[config.mk]
export PLATFORM = ihp-sg13g2
export DESIGN_NAME = i2c_bus_monitor
export DESIGN_NICKNAME = d
export VERILOG_FILES = /design/src/rtl/i2c_bus_monitor.sv
export SDC_FILE = /design/constraint.sdc
export NUM_CORES = 1
export LEC_CHECK = 0
export CELL_PAD_IN_SITES_DETAIL_PLACEMENT = 2
export CELL_PAD_IN_SITES_GLOBAL_PLACEMENT = 2
export CORE_UTILIZATION = 43
export CTS_BUF_LIST = sg13g2_buf_2
export CTS_CLUSTER_SIZE = 5
export DETAILED_ROUTE_END_ITERATION = 12
export DONT_BUFFER_PORTS = 1
export GPL_TIMING_DRIVEN = 1
export HOLD_SLACK_MARGIN = 0.1
export PLACE_DENSITY = 0.84
export SLEW_MARGIN = 10
export SYNTH_ARGS = -nofsm -noshare
export SYNTH_HDL_FRONTEND = slang
export SYNTH_SLANG_ARGS = --single-unit
[constraint.sdc]
create_clock -name clk -period 1.2 [get_ports clk]
set_input_delay 0.24 -clock clk [delete_from_list [all_inputs] [get_ports clk]]
set_output_delay 0.24 -clock clk [all_outputs]
set_load 0.02 [all_outputs]
[src/rtl/i2c_bus_monitor.sv]
// Passive I2C bus monitor: synchronised, glitch-filtered START/STOP detection plus byte/ACK capture.
// Optional SCL-low bus timeout is built only when I2C_TIMEOUT_EN is defined. DATA_W must be at least 2.
module i2c_bus_monitor #(
  parameter int SYNC_STAGES = 2,
  parameter int FILT_LEN    = 3,
  parameter int DATA_W      = 8,
  parameter int TIMEOUT_CYC = 1000
) (
  input  logic              clk,
  input  logic              rst,
  input  logic              scl_in,
  input  logic              sda_in,
  output logic              start_det,
  output logic              stop_det,
  output logic              bus_busy,
  output logic [DATA_W-1:0] data_out,
  output logic              data_valid,
  output logic              ack_bit,
  output logic              ack_valid,
  output logic              timeout
);

  localparam int FCW = (FILT_LEN > 1) ? $clog2(FILT_LEN) : 1;
  localparam int BCW = $clog2(DATA_W + 1);
  localparam logic [FCW-1:0] FILT_LAST = FCW'(FILT_LEN - 1);
  localparam logic [BCW-1:0] BIT_LAST  = BCW'(DATA_W - 1);

  typedef enum logic [1:0] {
    ST_IDLE = 2'd0,
    ST_DATA = 2'd1,
    ST_ACK  = 2'd2
  } state_t;

  logic [SYNC_STAGES-1:0] r_scl_sync;
  logic [SYNC_STAGES-1:0] r_sda_sync;
  logic [1:0]             w_line_s;
  logic [1:0]             r_line_f;
  logic [1:0]             r_line_p;
  logic [FCW-1:0]         r_fcnt [2];

  logic w_scl_f, w_sda_f, w_scl_p, w_sda_p;
  logic w_start, w_stop, w_rise, w_to_evt;

  state_t            r_state, w_state_nxt;
  logic [DATA_W-2:0] r_shift, w_shift_nxt;
  logic [DATA_W-1:0] w_shift_in;
  logic [BCW-1:0]    r_bit_cnt, w_bit_cnt_nxt;
  logic [DATA_W-1:0] r_data, w_data_nxt;
  logic r_ack, w_ack_nxt;
  logic r_start_det, w_start_nxt;
  logic r_stop_det, w_stop_nxt;
  logic r_dv, w_dv_nxt;
  logic r_av, w_av_nxt;
  logic r_bus_busy, w_busy_nxt;
  logic r_timeout, w_to_nxt;

  // Raw line synchronisers, idle-high after reset.
  always_ff @(posedge clk) begin
    if (rst) begin
      r_scl_sync <= '1;
      r_sda_sync <= '1;
    end else begin
      r_scl_sync <= {r_scl_sync[SYNC_STAGES-2:0], scl_in};
      r_sda_sync <= {r_sda_sync[SYNC_STAGES-2:0], sda_in};
    end
  end

  assign w_line_s = {r_sda_sync[SYNC_STAGES-1], r_scl_sync[SYNC_STAGES-1]};

  // Per-line glitch filter (index 0 = SCL, 1 = SDA) and previous-value registers for edge detection.
  always_ff @(posedge clk) begin
    if (rst) begin
      r_line_f <= 2'b11;
      r_line_p <= 2'b11;
      for (int i = 0; i < 2; i++) r_fcnt[i] <= '0;
    end else begin
      r_line_p <= r_line_f;
      for (int i = 0; i < 2; i++) begin
        if (w_line_s[i] == r_line_f[i]) begin
          r_fcnt[i] <= '0;
        end else if (r_fcnt[i] == FILT_LAST) begin
          r_line_f[i] <= ~r_line_f[i];
          r_fcnt[i]   <= '0;
        end else begin
          r_fcnt[i] <= r_fcnt[i] + FCW'(1);
        end
      end
    end
  end

  assign w_scl_f = r_line_f[0];
  assign w_sda_f = r_line_f[1];
  assign w_scl_p = r_line_p[0];
  assign w_sda_p = r_line_p[1];

  // Requiring SCL high on both samples suppresses START/STOP when both lines move together.
  assign w_start = w_scl_p & w_scl_f & w_sda_p & ~w_sda_f;
  assign w_stop  = w_scl_p & w_scl_f & ~w_sda_p & w_sda_f;
  assign w_rise  = ~w_scl_p & w_scl_f;

`ifdef I2C_TIMEOUT_EN
  localparam int TCW = $clog2(TIMEOUT_CYC + 1);
  localparam logic [TCW-1:0] TO_LAST = TCW'(TIMEOUT_CYC - 1);
  logic [TCW-1:0] r_to_cnt;
  logic           w_to_hit;

  assign w_to_hit = r_bus_busy & ~w_scl_f & (r_to_cnt == TO_LAST);
  assign w_to_evt = w_to_hit & ~w_stop;

  // SCL-low duration counter while the bus is owned.
  always_ff @(posedge clk) begin
    if (rst || !r_bus_busy || w_scl_f || w_to_hit) begin
      r_to_cnt <= '0;
    end else begin
      r_to_cnt <= r_to_cnt + TCW'(1);
    end
  end
`else
  assign w_to_evt = 1'b0;
`endif

  // FSM state register.
  always_ff @(posedge clk) begin
    if (rst) begin
      r_state <= ST_IDLE;
    end else begin
      r_state <= w_state_nxt;
    end
  end

  // FSM next state: STOP/timeout, then START, then SCL rise.
  always_comb begin
    w_state_nxt = r_state;
    if (w_stop || w_to_evt) begin
      w_state_nxt = ST_IDLE;
    end else if (w_start) begin
      w_state_nxt = ST_DATA;
    end else begin
      case (r_state)
        ST_DATA: w_state_nxt = (w_rise && (r_bit_cnt == BIT_LAST)) ? ST_ACK : ST_DATA;
        ST_ACK:  w_state_nxt = w_rise ? ST_DATA : ST_ACK;
        default: w_state_nxt = ST_IDLE;
      endcase
    end
  end

  assign w_shift_in = {r_shift, w_sda_f};

  // Next values of the datapath and output registers, with the same event priority as the FSM.
  always_comb begin
    w_shift_nxt   = r_shift;
    w_bit_cnt_nxt = r_bit_cnt;
    w_data_nxt    = r_data;
    w_ack_nxt     = r_ack;
    w_busy_nxt    = r_bus_busy;
    w_start_nxt   = 1'b0;
    w_stop_nxt    = 1'b0;
    w_dv_nxt      = 1'b0;
    w_av_nxt      = 1'b0;
    w_to_nxt      = w_to_evt;
    if (w_stop || w_to_evt) begin
      w_stop_nxt    = w_stop;
      w_busy_nxt    = 1'b0;
      w_shift_nxt   = '0;
      w_bit_cnt_nxt = '0;
    end else if (w_start) begin
      w_start_nxt   = 1'b1;
      w_busy_nxt    = 1'b1;
      w_shift_nxt   = '0;
      w_bit_cnt_nxt = '0;
    end else if (w_rise) begin
      case (r_state)
        ST_DATA: begin
          w_shift_nxt   = w_shift_in[DATA_W-2:0];
          w_bit_cnt_nxt = r_bit_cnt + BCW'(1);
          w_dv_nxt      = (r_bit_cnt == BIT_LAST);
          w_data_nxt    = (r_bit_cnt == BIT_LAST) ? w_shift_in : r_data;
        end
        ST_ACK: begin
          w_ack_nxt     = w_sda_f;
          w_av_nxt      = 1'b1;
          w_bit_cnt_nxt = '0;
        end
        default: w_bit_cnt_nxt = r_bit_cnt;
      endcase
    end else begin
      w_shift_nxt = r_shift;
    end
  end

  // Datapath and registered outputs.
  always_ff @(posedge clk) begin
    if (rst) begin
      r_shift     <= '0;
      r_bit_cnt   <= '0;
      r_data      <= '0;
      r_ack       <= 1'b1;
      r_bus_busy  <= 1'b0;
      r_start_det <= 1'b0;
      r_stop_det  <= 1'b0;
      r_dv        <= 1'b0;
      r_av        <= 1'b0;
      r_timeout   <= 1'b0;
    end else begin
      r_shift     <= w_shift_nxt;
      r_bit_cnt   <= w_bit_cnt_nxt;
      r_data      <= w_data_nxt;
      r_ack       <= w_ack_nxt;
      r_bus_busy  <= w_busy_nxt;
      r_start_det <= w_start_nxt;
      r_stop_det  <= w_stop_nxt;
      r_dv        <= w_dv_nxt;
      r_av        <= w_av_nxt;
      r_timeout   <= w_to_nxt;
    end
  end

  assign start_det  = r_start_det;
  assign stop_det   = r_stop_det;
  assign bus_busy   = r_bus_busy;
  assign data_out   = r_data;
  assign data_valid = r_dv;
  assign ack_bit    = r_ack;
  assign ack_valid  = r_av;
  assign timeout    = r_timeout;

endmodule
==> results of run 1 <==
-- kinds of logic after synthesis --
logic type,Yosys count,synth area share
xor gates and xnor gates,3,0.0141
other,2,0.00469
AOI/OAI and AO/OA,28,0.0855
DFF,39,0.617
buffers and inverters,17,0.0416
muxes,2,0.0117
and+or+nand+nor,81,0.226
-- routing by layer --
| metal | part of all wire | vias to the layer above |
|---|---|---|
| Metal1 | - | 677 |
| Metal2 | 0.59 | 610 |
| Metal3 | 0.40 | 10 |
| Metal4 | 0.0019 | 2 |
| Metal5 | 0.0027 | - |
-- worst max-delay path by stage --
stage                      start     endpoint  depth (start not counted)
floorplan            r_line_f[0]  data_out[0]                          5
global route        r_bit_cnt[2]  data_out[2]                          6
detailed placement    r_state[0]  data_out[2]                          5
global placement    r_bit_cnt[1]  data_out[4]                          5
CTS                 r_bit_cnt[1]  data_out[2]                          5
finish              r_bit_cnt[2]  data_out[2]                          6
-- power breakdown --
| group | switching, mW | internal, mW | total [mW] |
|---|---|---|---|
| registers | 0.00282 | 1.72 | 1.72 |
| clock network | 0.273 | 0.150 | 0.423 |
| logic | 0.0346 | 0.0167 | 0.0513 |
-- synth_stat cells, drive strengths merged --
cell type	number	area (sq um)
dfrbpq	39	1910
nand2	31	225
a21oi	22	200
buf	10	90.7
or2	10	90.7
nor2	9	65.3
nand2b	8	72.6
inv	7	38.1
nor4	6	76.2
nor2b	5	45.4
a22oi	3	32.5
nand3	3	27.2
nand4	3	32.7
and2	2	18.1
mux2	2	36.3
nor3	2	18.1
o21ai	2	18.1
xnor2	2	29.0
a221oi	1	14.5
nand3b	1	12.7
or4	1	14.5
tiehi	1	7.26
tielo	1	7.26
xor2	1	14.5
-- repair_timing --
action / 4_1_cts / 5_1_grt
setup buffers: 1 / 1
hold buffers: 4 / 1
pin swaps: 1 / 1
gates cloned: 0 / 0
endpoints found under the setup margin: 1 / 16
endpoints found under the hold margin: 23 / 2
gates resized for setup: 0 / 3
-- registers in the layout, summed over array words and instances, names as in the netlist --
register / flops
ack_valid: 1
bus_busy: 1
r_line_p: 2
r_line_f: 2
r_fcnt: 4
r_scl_sync: 2
r_shift: 7
start_det: 1
data_out: 8
data_valid: 1
r_sda_sync: 2
stop_det: 1
r_state: 2
r_bit_cnt: 4
ack_bit: 1
-- per-stage QoR --
stage | hold slack [ns] | total power [mW]
6_report | 0.209 | 2.20
4_1_cts | 0.108 | 2.21
3_3_place_gp | 0.258 | 1.78
2_1_floorplan | 0.248 | 1.78
3_5_place_dp | 0.268 | 1.78
5_1_grt | 0.190 | 2.28
-- final cells by class --
type / count / share of cell area
sequential: 39 / 0.536
multi-input combinational: 114 / 0.292
tie: 40 / 0.0813
timing repair buffer: 20 / 0.0554
clock buffer: 9 / 0.0229
inverter: 7 / 0.0107
clock inverter: 1 / 0.00152
==> impl_metrics.toml, run 1 <==
[run_status]
status = "completed"

[placed_design]
portBuffers = 0
post_dp_cell_area_sq_mm = 0.00336
post-place-cells = 210
gp_routability_congestion = 0.471
place_ws_ns = 0.0211
dp_hpwl_mm = 4.05

[cells_and_area]
final_nets = 235
regArea_sq_mm = 0.00191
area_growth_pct = 15.3
final_cells = 230
fin_util = 0.508
drive_gt1_frac = 0.0696
final_area_sq_mm = 0.00357
n_fill_cell = 452
final_cell_mix = "39 x tiehi, 37 x dfrbpq_1, 31 x nand2_1, 22 x a21oi_1, 13 x buf_2"
final_common_cell = "tiehi"
multi_input_area_sq_mm = 0.00104
n_antenna_cell = 0

[detailed_routing]
avgRoutedWirePerCell_microns = 25.4
drc = 0
wirelength_mm = 5.85
num_vias = 1299
drt.antenna.violating_nets = 0
firstDrtPassIters = 4
drt_iter0_drc = 46
routed-wl-metal3_mm = 2.34
viasPerCell = 5.65
wl_metal2_mm = 3.48
wl_metal4_microns = 11

[job]
max-cap-violations = 0

[floorplanning]
n_tap_cell = 0
dieArea_sq_mm = 0.0144
ios = 19
core_sq_mm = 0.00703
die_y_microns = 120
start_util = 0.441
fp-row-count = 22
fp.dieW_microns = 120

[timing]
clock.fmax_mhz = 876
slew_viol_final = 0
setup_ws_ns = 0.0584
setup_violations = 0
skew_ns = 0.00951
drv_fanout = 0
hold_viol = 0
worst_pin_slew_ns = 0.243
slew_headroom = 0.903
period_minus_slack_ns = 1.14
finalSetupTns_ns = 0
fin_crit_sh = 0.951

[global_routing]
busiest_layer = "Metal2"
grtUsagemetal2 = 0.161
grtUsagemetal4 = 0
grt_max_degree = 24
grt_usage = 0.0608
antenna_found_initial = 0
grt_overflow = 0
grt_pass1_vias = 1358
grt_pass1_wl_mm = 9.21
metal3_usage = 0.0906

[clocking]
cts.clk_slew.worst_paths_ns = 0.06
clock_path_buffers = 2
clock-sinks = 39
cts_made_buffers = 9
cts_max_level = 3
cts-root-buf = "buf_2"
clock_latency_ns = 0.25
tritoncts = "done"

[worst_setup_path]
endpoint_kind = "flop"
cpPeakStageDelay_ns = 0.25
path_buf_inv = 2
r2r-end = "data_out[2]"
cp_cell_sequence = "nand3_1, buf_2, or4_1, buf_1, nand2_1, a21oi_1"
cp-start-kind = "flop"
crit_required_ns = 1.33
crit_fanout = 7
r2r_setup_slack_ns = 0.06
cp_slowest_cell = "or4_1"
reg2regPathDepth = 6
r2r_start = "r_bit_cnt[2]"
cp.arrival_ns = 1.27
worst_path_dominant_cell_family = "simple AND/OR/NAND/NOR gates"
path_class = "flop to flop"

[synth]
ys_warn_count = 1
syn_inst = 172
synth_seq_cells = 39
syn_area_sq_mm = 0.00310
ys_seq_area_frac = 0.617
synthDistinctLibCells = 27
synth_area_per_cell_sq_um = 18.0

[min_path]
whs_endpoint = "r_state[1]"
holdCritStartpoint = "rst"
hold_path_class = "primary input to flop"
hold_depth = 2

[pwr]
pwr_density_cell_mw_per_mm2 = 615
vdd_ir_drop_max_mv = 4.02
leakage_nw = 221
(Power assumes the default switching activity.)
==> inputs of run 2 (changes only) <==
- CORE_ASPECT_RATIO: unset -> 0.75
==> run 2 against run 1 <==
Via count rose by 4.8%. Combinational power rose by 7.4%. Sequential power about the same. Design area grew 1.1%. Sequential cell count unchanged. Worst setup slack better by 0.037 ns. Total power is 0.55% higher. Critical path depth unchanged.
==> impl_metrics.toml, run 2 (synthesis results as in run 1) <==
[run_status]
status = "completed"

[pwr]
p_seq_frac = 0.779
p_int_mw = 1.89
leakage_nw = 220
power_mw = 2.21
clockPowerShare = 0.196
swShare = 0.145
vdd_ir_drop_max_mv = 3.20
combPwrFrac = 0.025
p_switching_uw = 321
pwr_density_cell_mw_per_mm2 = 612

[detailed_routing]
drt.antenna.violating_nets = 0
drt_iter0_drc = 84
wl_metal4_microns = 147
wl_metal2_mm = 3.84
firstDrtPassIters = 4
drc = 0
wirelength_mm = 6.40
viasPerCell = 5.90
num_vias = 1362
routed-wl-metal3_mm = 2.42
avgRoutedWirePerCell_microns = 27.7

[worst_setup_path]
crit_fanout = 8
endpoint_kind = "flop"
startpoint = "r_bit_cnt[1]"
r2r-end = "data_out[6]"
cpPeakStageDelay_ns = 0.27
r2r_setup_slack_ns = 0.1
cp.arrival_ns = 1.22
cp-start-kind = "flop"
crit_top_cell = "buf_4"
cp_slowest_cell = "dfrbpq_1"
reg2regPathDepth = 6
crit_required_ns = 1.32
crit_path_end = "data_out[6]"
cp_cell_sequence = "nand3_1, buf_4, nor4_2, buf_4, nand2_1, a21oi_1"
path_class = "flop to flop"
r2r_start = "r_bit_cnt[1]"

[clocking]
clock_path_buffers = 2
cts.clk_slew.worst_paths_ns = 0.06
clock-sinks = 39
cts_made_buffers = 9
cts-root-buf = "buf_2"
cts_max_level = 3
clock_latency_ns = 0.26
tritoncts = "done"

[timing]
finalSetupTns_ns = 0
hold_viol = 0
rsz0062_at_grt = "false"
setup_ws_ns = 0.0955
worst_pin_slew_ns = 0.224
setup_violations = 0
fin_crit_sh = 0.920
worst_hold_slack_ns = 0.128
skew_ns = 0.00956
clock.fmax_mhz = 905
slew_viol_final = 0
period_minus_slack_ns = 1.10
drv_fanout = 0
slew_headroom = 0.911

[cells_and_area]
final_cell_mix = "39 x dfrbpq_1, 39 x tiehi, 31 x nand2_1, 22 x a21oi_1, 12 x buf_1"
final_nets = 236
final_cells = 231
largest_register_ffs = 8
area_growth_pct = 16.6
n_antenna_cell = 0
drive_gt1_frac = 0.0649

[global_routing]
antenna_found_initial = 0
grt_pass1_wl_mm = 10.0
grt_overflow = 0
grt_max_degree = 20
grt_pass1_vias = 1396
grt_usage = 0.0643

[floorplanning]
dieArea_sq_mm = 0.0144
n_tap_cell = 0
fp-row-count = 19
die_y_microns = 109
start_util = 0.443
fp.dieW_microns = 133
ios = 19
core_sq_mm = 0.00700

[placed_design]
dp_hpwl_mm = 4.43
place_ws_ns = 0.0640
post-place-cells = 210
portBuffers = 0
gp_routability_congestion = 0.458

[job]
max-cap-violations = 0

[min_path]
hold_path_class = "primary input to flop"
-- run 2: changes by cell type in the layout (fill, tap and decap cells not counted), moves of 2 or more --
| cell | delta |
|---|---|
| dfrbpq_1 | +2 |
| buf_2 | -4 |
| buf_4 | +3 |
| dfrbpq_2 | -2 |
-- run 2: critical path, delay by kind of cell, from the launching register on --
kind,cells,cell delay [ns]
compound gates,1,0.08
simple gates,3,0.33
flops,1,0.27
buf+inv,2,0.28
-- run 2: worst min path at each step --
stage / end / from / slack (ns) / cells after the start
floorplan: r_fcnt[0][0] / r_fcnt[0][1] / 0.25 / 1
global placement: r_fcnt[0][0] / r_fcnt[0][1] / 0.26 / 1
detailed placement: r_fcnt[1][0] / r_fcnt[1][0] / 0.27 / 1
CTS: r_sda_sync[0] / rst / 0.10 / 1
global route: r_state[0] / rst / 0.11 / 2
finish: r_state[0] / rst / 0.13 / 2
-- run 2: what timing repair did --
item                                   in CTS  in global routing
setup buffers                               0                  3
gates resized for setup                     0                  1
hold buffers                                4                  1
endpoints found under the hold margin      20                  3
setup endpoints to repair                   0                 14
-- run 2: area by class of cell --
class,instances,area (sq um)
flip-flops and latches,39,1910
repair buffers,21,236
inverters,7,38.1
tie cells,40,290
clock inverters,1,5.44
clock buffers,9,81.6
fillers,440,3390
multi-input cells,114,1050
-- run 2: metal layers --
layer | global-route usage | part of all wire
Metal2 | 0.189 | 0.60
Metal3 | 0.0811 | 0.38
Metal4 | 0 | 0.023
Metal5 | 0 | 0
-- run 2: per-stage QoR --
stage	cell area [sq um]	util
6_report	3610	0.516
4_1_cts	3530	0.505
2_1_floorplan	3370	-
5_1_grt	3610	0.516
3_5_place_dp	3380	0.483
3_3_place_gp	3380	0.483
-- run 2: power by group through the flow --
stage	Sequential [mW]	Combinational (mW)	Clock [mW]
after detailed placement	1.75	0.0319	0
after CTS	1.72	0.0465	0.440
after floorplan	1.75	0.0315	0
final	1.72	0.0551	0.433
after global placement	1.75	0.0299	0
after global routing	1.72	0.0629	0.497
==> inputs of run 3 (changes only) <==
- ABC_AREA: unset -> 1
- CORE_UTILIZATION: 43 -> 42
- PLACE_DENSITY: 0.84 -> 0.83
==> run 3 against run 2 <==
Count of clock-buffer cells in the layout unchanged. Design area decreased by 2.2%. Core utilization decreased by 1.4 points. Via count decreased by 8.3%. Total power decreased by 0.18%. Maximum frequency increased by 4.8%. First-iteration DRC count decreased by 43%. Wire length decreased by 8.0%. Highest routed layer unchanged.
==> impl_metrics.toml, run 3 <==
[run_status]
status = "completed"

[synth]
synth_compound_area_frac = 0.0982
synth_seq_cells = 39
synthFlopType = "dfrbpq_1"
ys_seq_area_frac = 0.626
synth_area_per_cell_sq_um = 17.3
ys_warn_count = 1
yosys-top-cells-area = "dfrbpq_1 63%, nand2_1 7.4%, a21oi_1 6.8%"
synth_comb_area_leader = "simple AND/OR/NAND/NOR gates"
synthDistinctLibCells = 19
yosys.area.top_type_share = 0.626
syn_area_sq_mm = 0.00305
yosysTopAreaCell = "dfrbpq_1"
syn_inst = 176
synth_common_cells = "39 x dfrbpq_1, 31 x nand2_1, 23 x a21oi_1, 15 x inv_1"
synth-simple-area-share = 0.206
synth_xor_area_frac = 0.00952
yosysMostFrequentCell = "dfrbpq_1"
synthMuxAreaShare = 0

[timing]
rsz0062_at_grt = "false"
slew_viol_final = 0
hold_viol = 0
clock.fmax_mhz = 949
setup_violations = 0
worst_pin_slew_ns = 0.197
drv_fanout = 0
skew_ns = 0.0135
fin_crit_sh = 0.879
period_minus_slack_ns = 1.05
slew_headroom = 0.922
finalSetupTns_ns = 0

[floorplanning]
n_tap_cell = 0
die_y_microns = 109
start_util = 0.434
dieArea_sq_mm = 0.0145
core_sq_mm = 0.00703
ios = 19
fp-row-count = 19
fp.dieW_microns = 133

[clocking]
cts-root-buf = "buf_2"
cts_made_buffers = 9
clock_latency_ns = 0.26
cts_max_level = 3
clock_path_buffers = 2
tritoncts = "done"
clock-sinks = 39
cts.clk_slew.worst_paths_ns = 0.06

[pwr]
pwr_density_cell_mw_per_mm2 = 624
swShare = 0.145
combPwrFrac = 0.024
p_switching_uw = 319
leakage_nw = 225
p_seq_frac = 0.781
vdd_ir_drop_max_mv = 3.84
clockPowerShare = 0.195
p_int_mw = 1.89

[cells_and_area]
area_growth_pct = 15.8
largest_register_ffs = 8
n_fill_cell = 460
n_antenna_cell = 0
final_cell_mix = "39 x dfrbpq_1, 39 x tiehi, 30 x nand2_1, 23 x a21oi_1, 16 x inv_1"
drive_gt1_frac = 0.0894
final_area_sq_mm = 0.00353
fin_util = 0.502
final_nets = 240

[detailed_routing]
avgRoutedWirePerCell_microns = 25.1
drt.antenna.violating_nets = 0
viasPerCell = 5.31
num_vias = 1249
drc = 0
firstDrtPassIters = 4
drt_iter0_drc = 48
wirelength_mm = 5.89

[worst_setup_path]
path_class = "flop to flop"
cpPeakStageDelay_ns = 0.23
cp.arrival_ns = 1.17
crit_required_ns = 1.32
endpoint_kind = "flop"
cp_cell_sequence = "nand2_1, nor2_1, nor2_1, nand2_1, buf_2, a21oi_1"
cp_slowest_cell = "dfrbpq_1"
cp-start-kind = "flop"
crit_fanout = 8

[global_routing]
antenna_found_initial = 0
grt_pass1_wl_mm = 9.57
grt_usage = 0.0608
grt_overflow = 0
grt_max_degree = 12
grt_pass1_vias = 1431

[placed_design]
portBuffers = 0
dp_hpwl_mm = 4.32
post_dp_cell_area_sq_mm = 0.00333
gp_routability_congestion = 0.468

[job]
max-cap-violations = 0

[min_path]
hold_path_class = "primary input to flop"
-- run 3: cell types whose count changed in the layout (fill, tap and decap cells not counted), sizes merged, moves of 6 or more --
| cell | change |
|---|---|
| or2 | -10 |
| inv | +9 |
| nand3 | +9 |
| o21ai | +8 |
| nor2 | +6 |
| nor4 | -6 |
-- run 3: kinds of logic after synthesis --
family / Yosys count
AOI/OAI and AO/OA: 33
xor gates and xnor gates: 2
DFF: 39
buffers and inverters: 23
other: 2
and+or+nand+nor: 77
-- run 3: layer usage --
layer   track usage  vias up  wire length [microns]
Metal3       0.0882        7                   2230
Metal5            0        -                      0
Metal1            -      671                      -
Metal4            0        0                     42
Metal2        0.164      571                   3620
-- run 3: final timing paths --
| kind | end | cells after the start | slack [ns] | from |
|---|---|---|---|---|
| max | r_shift[2] | 6 | 0.15 | r_line_f[0] |
| max reg2reg | r_shift[2] | 6 | 0.15 | r_line_f[0] |
| min | r_bit_cnt[1] | 3 | 0.14 | rst |
| min reg2reg | r_fcnt[0][0] | 1 | 0.26 | r_fcnt[0][0] |
-- run 3: what timing repair did --
| item | CTS | global route |
|---|---|---|
| hold endpoints to repair | 13 | 0 |
| setup buffers | 0 | 2 |
| endpoints found under the setup margin | 0 | 11 |
| hold buffers | 5 | 0 |
| gates resized for setup | 0 | 3 |
-- run 3: area by class of cell --
cell class | instances | area [sq um] | share of cell area
clock buffer | 9 | 81.6 | 0.0231
clock inverter | 1 | 5.44 | 0.00154
inverter | 16 | 92.5 | 0.0262
multi-input combinational | 112 | 969 | 0.274
sequential | 39 | 1910 | 0.541
tie | 40 | 290 | 0.0822
timing repair buffer | 18 | 183 | 0.0519
-- run 3: per-stage QoR --
step	hold slack, ns	worst slack (ns)	std cells	power, mW
floorplan	0.231	0.295	214	1.78
global placement	0.240	0.182	217	1.78
detailed placement	0.245	0.0788	217	1.78
CTS	0.138	0.0477	232	2.21
global route	0.112	0.0141	235	2.28
finish	0.144	0.146	235	2.20
-- run 3: power by group through the flow --
stage | logic, mW | registers, mW | clock network (mW)
3_5_place_dp | 0.0335 | 1.75 | 0
6_report | 0.0529 | 1.72 | 0.430
2_1_floorplan | 0.0319 | 1.75 | 0
4_1_cts | 0.0484 | 1.72 | 0.441
3_3_place_gp | 0.0322 | 1.75 | 0
5_1_grt | 0.0602 | 1.72 | 0.498
-- run 3: critical path, delay by kind of cell (launching register included) --
family          cells  cell delay (ns)
compound gates      1             0.09
buf+inv             1             0.17
flops               1             0.23
simple gates        4             0.44
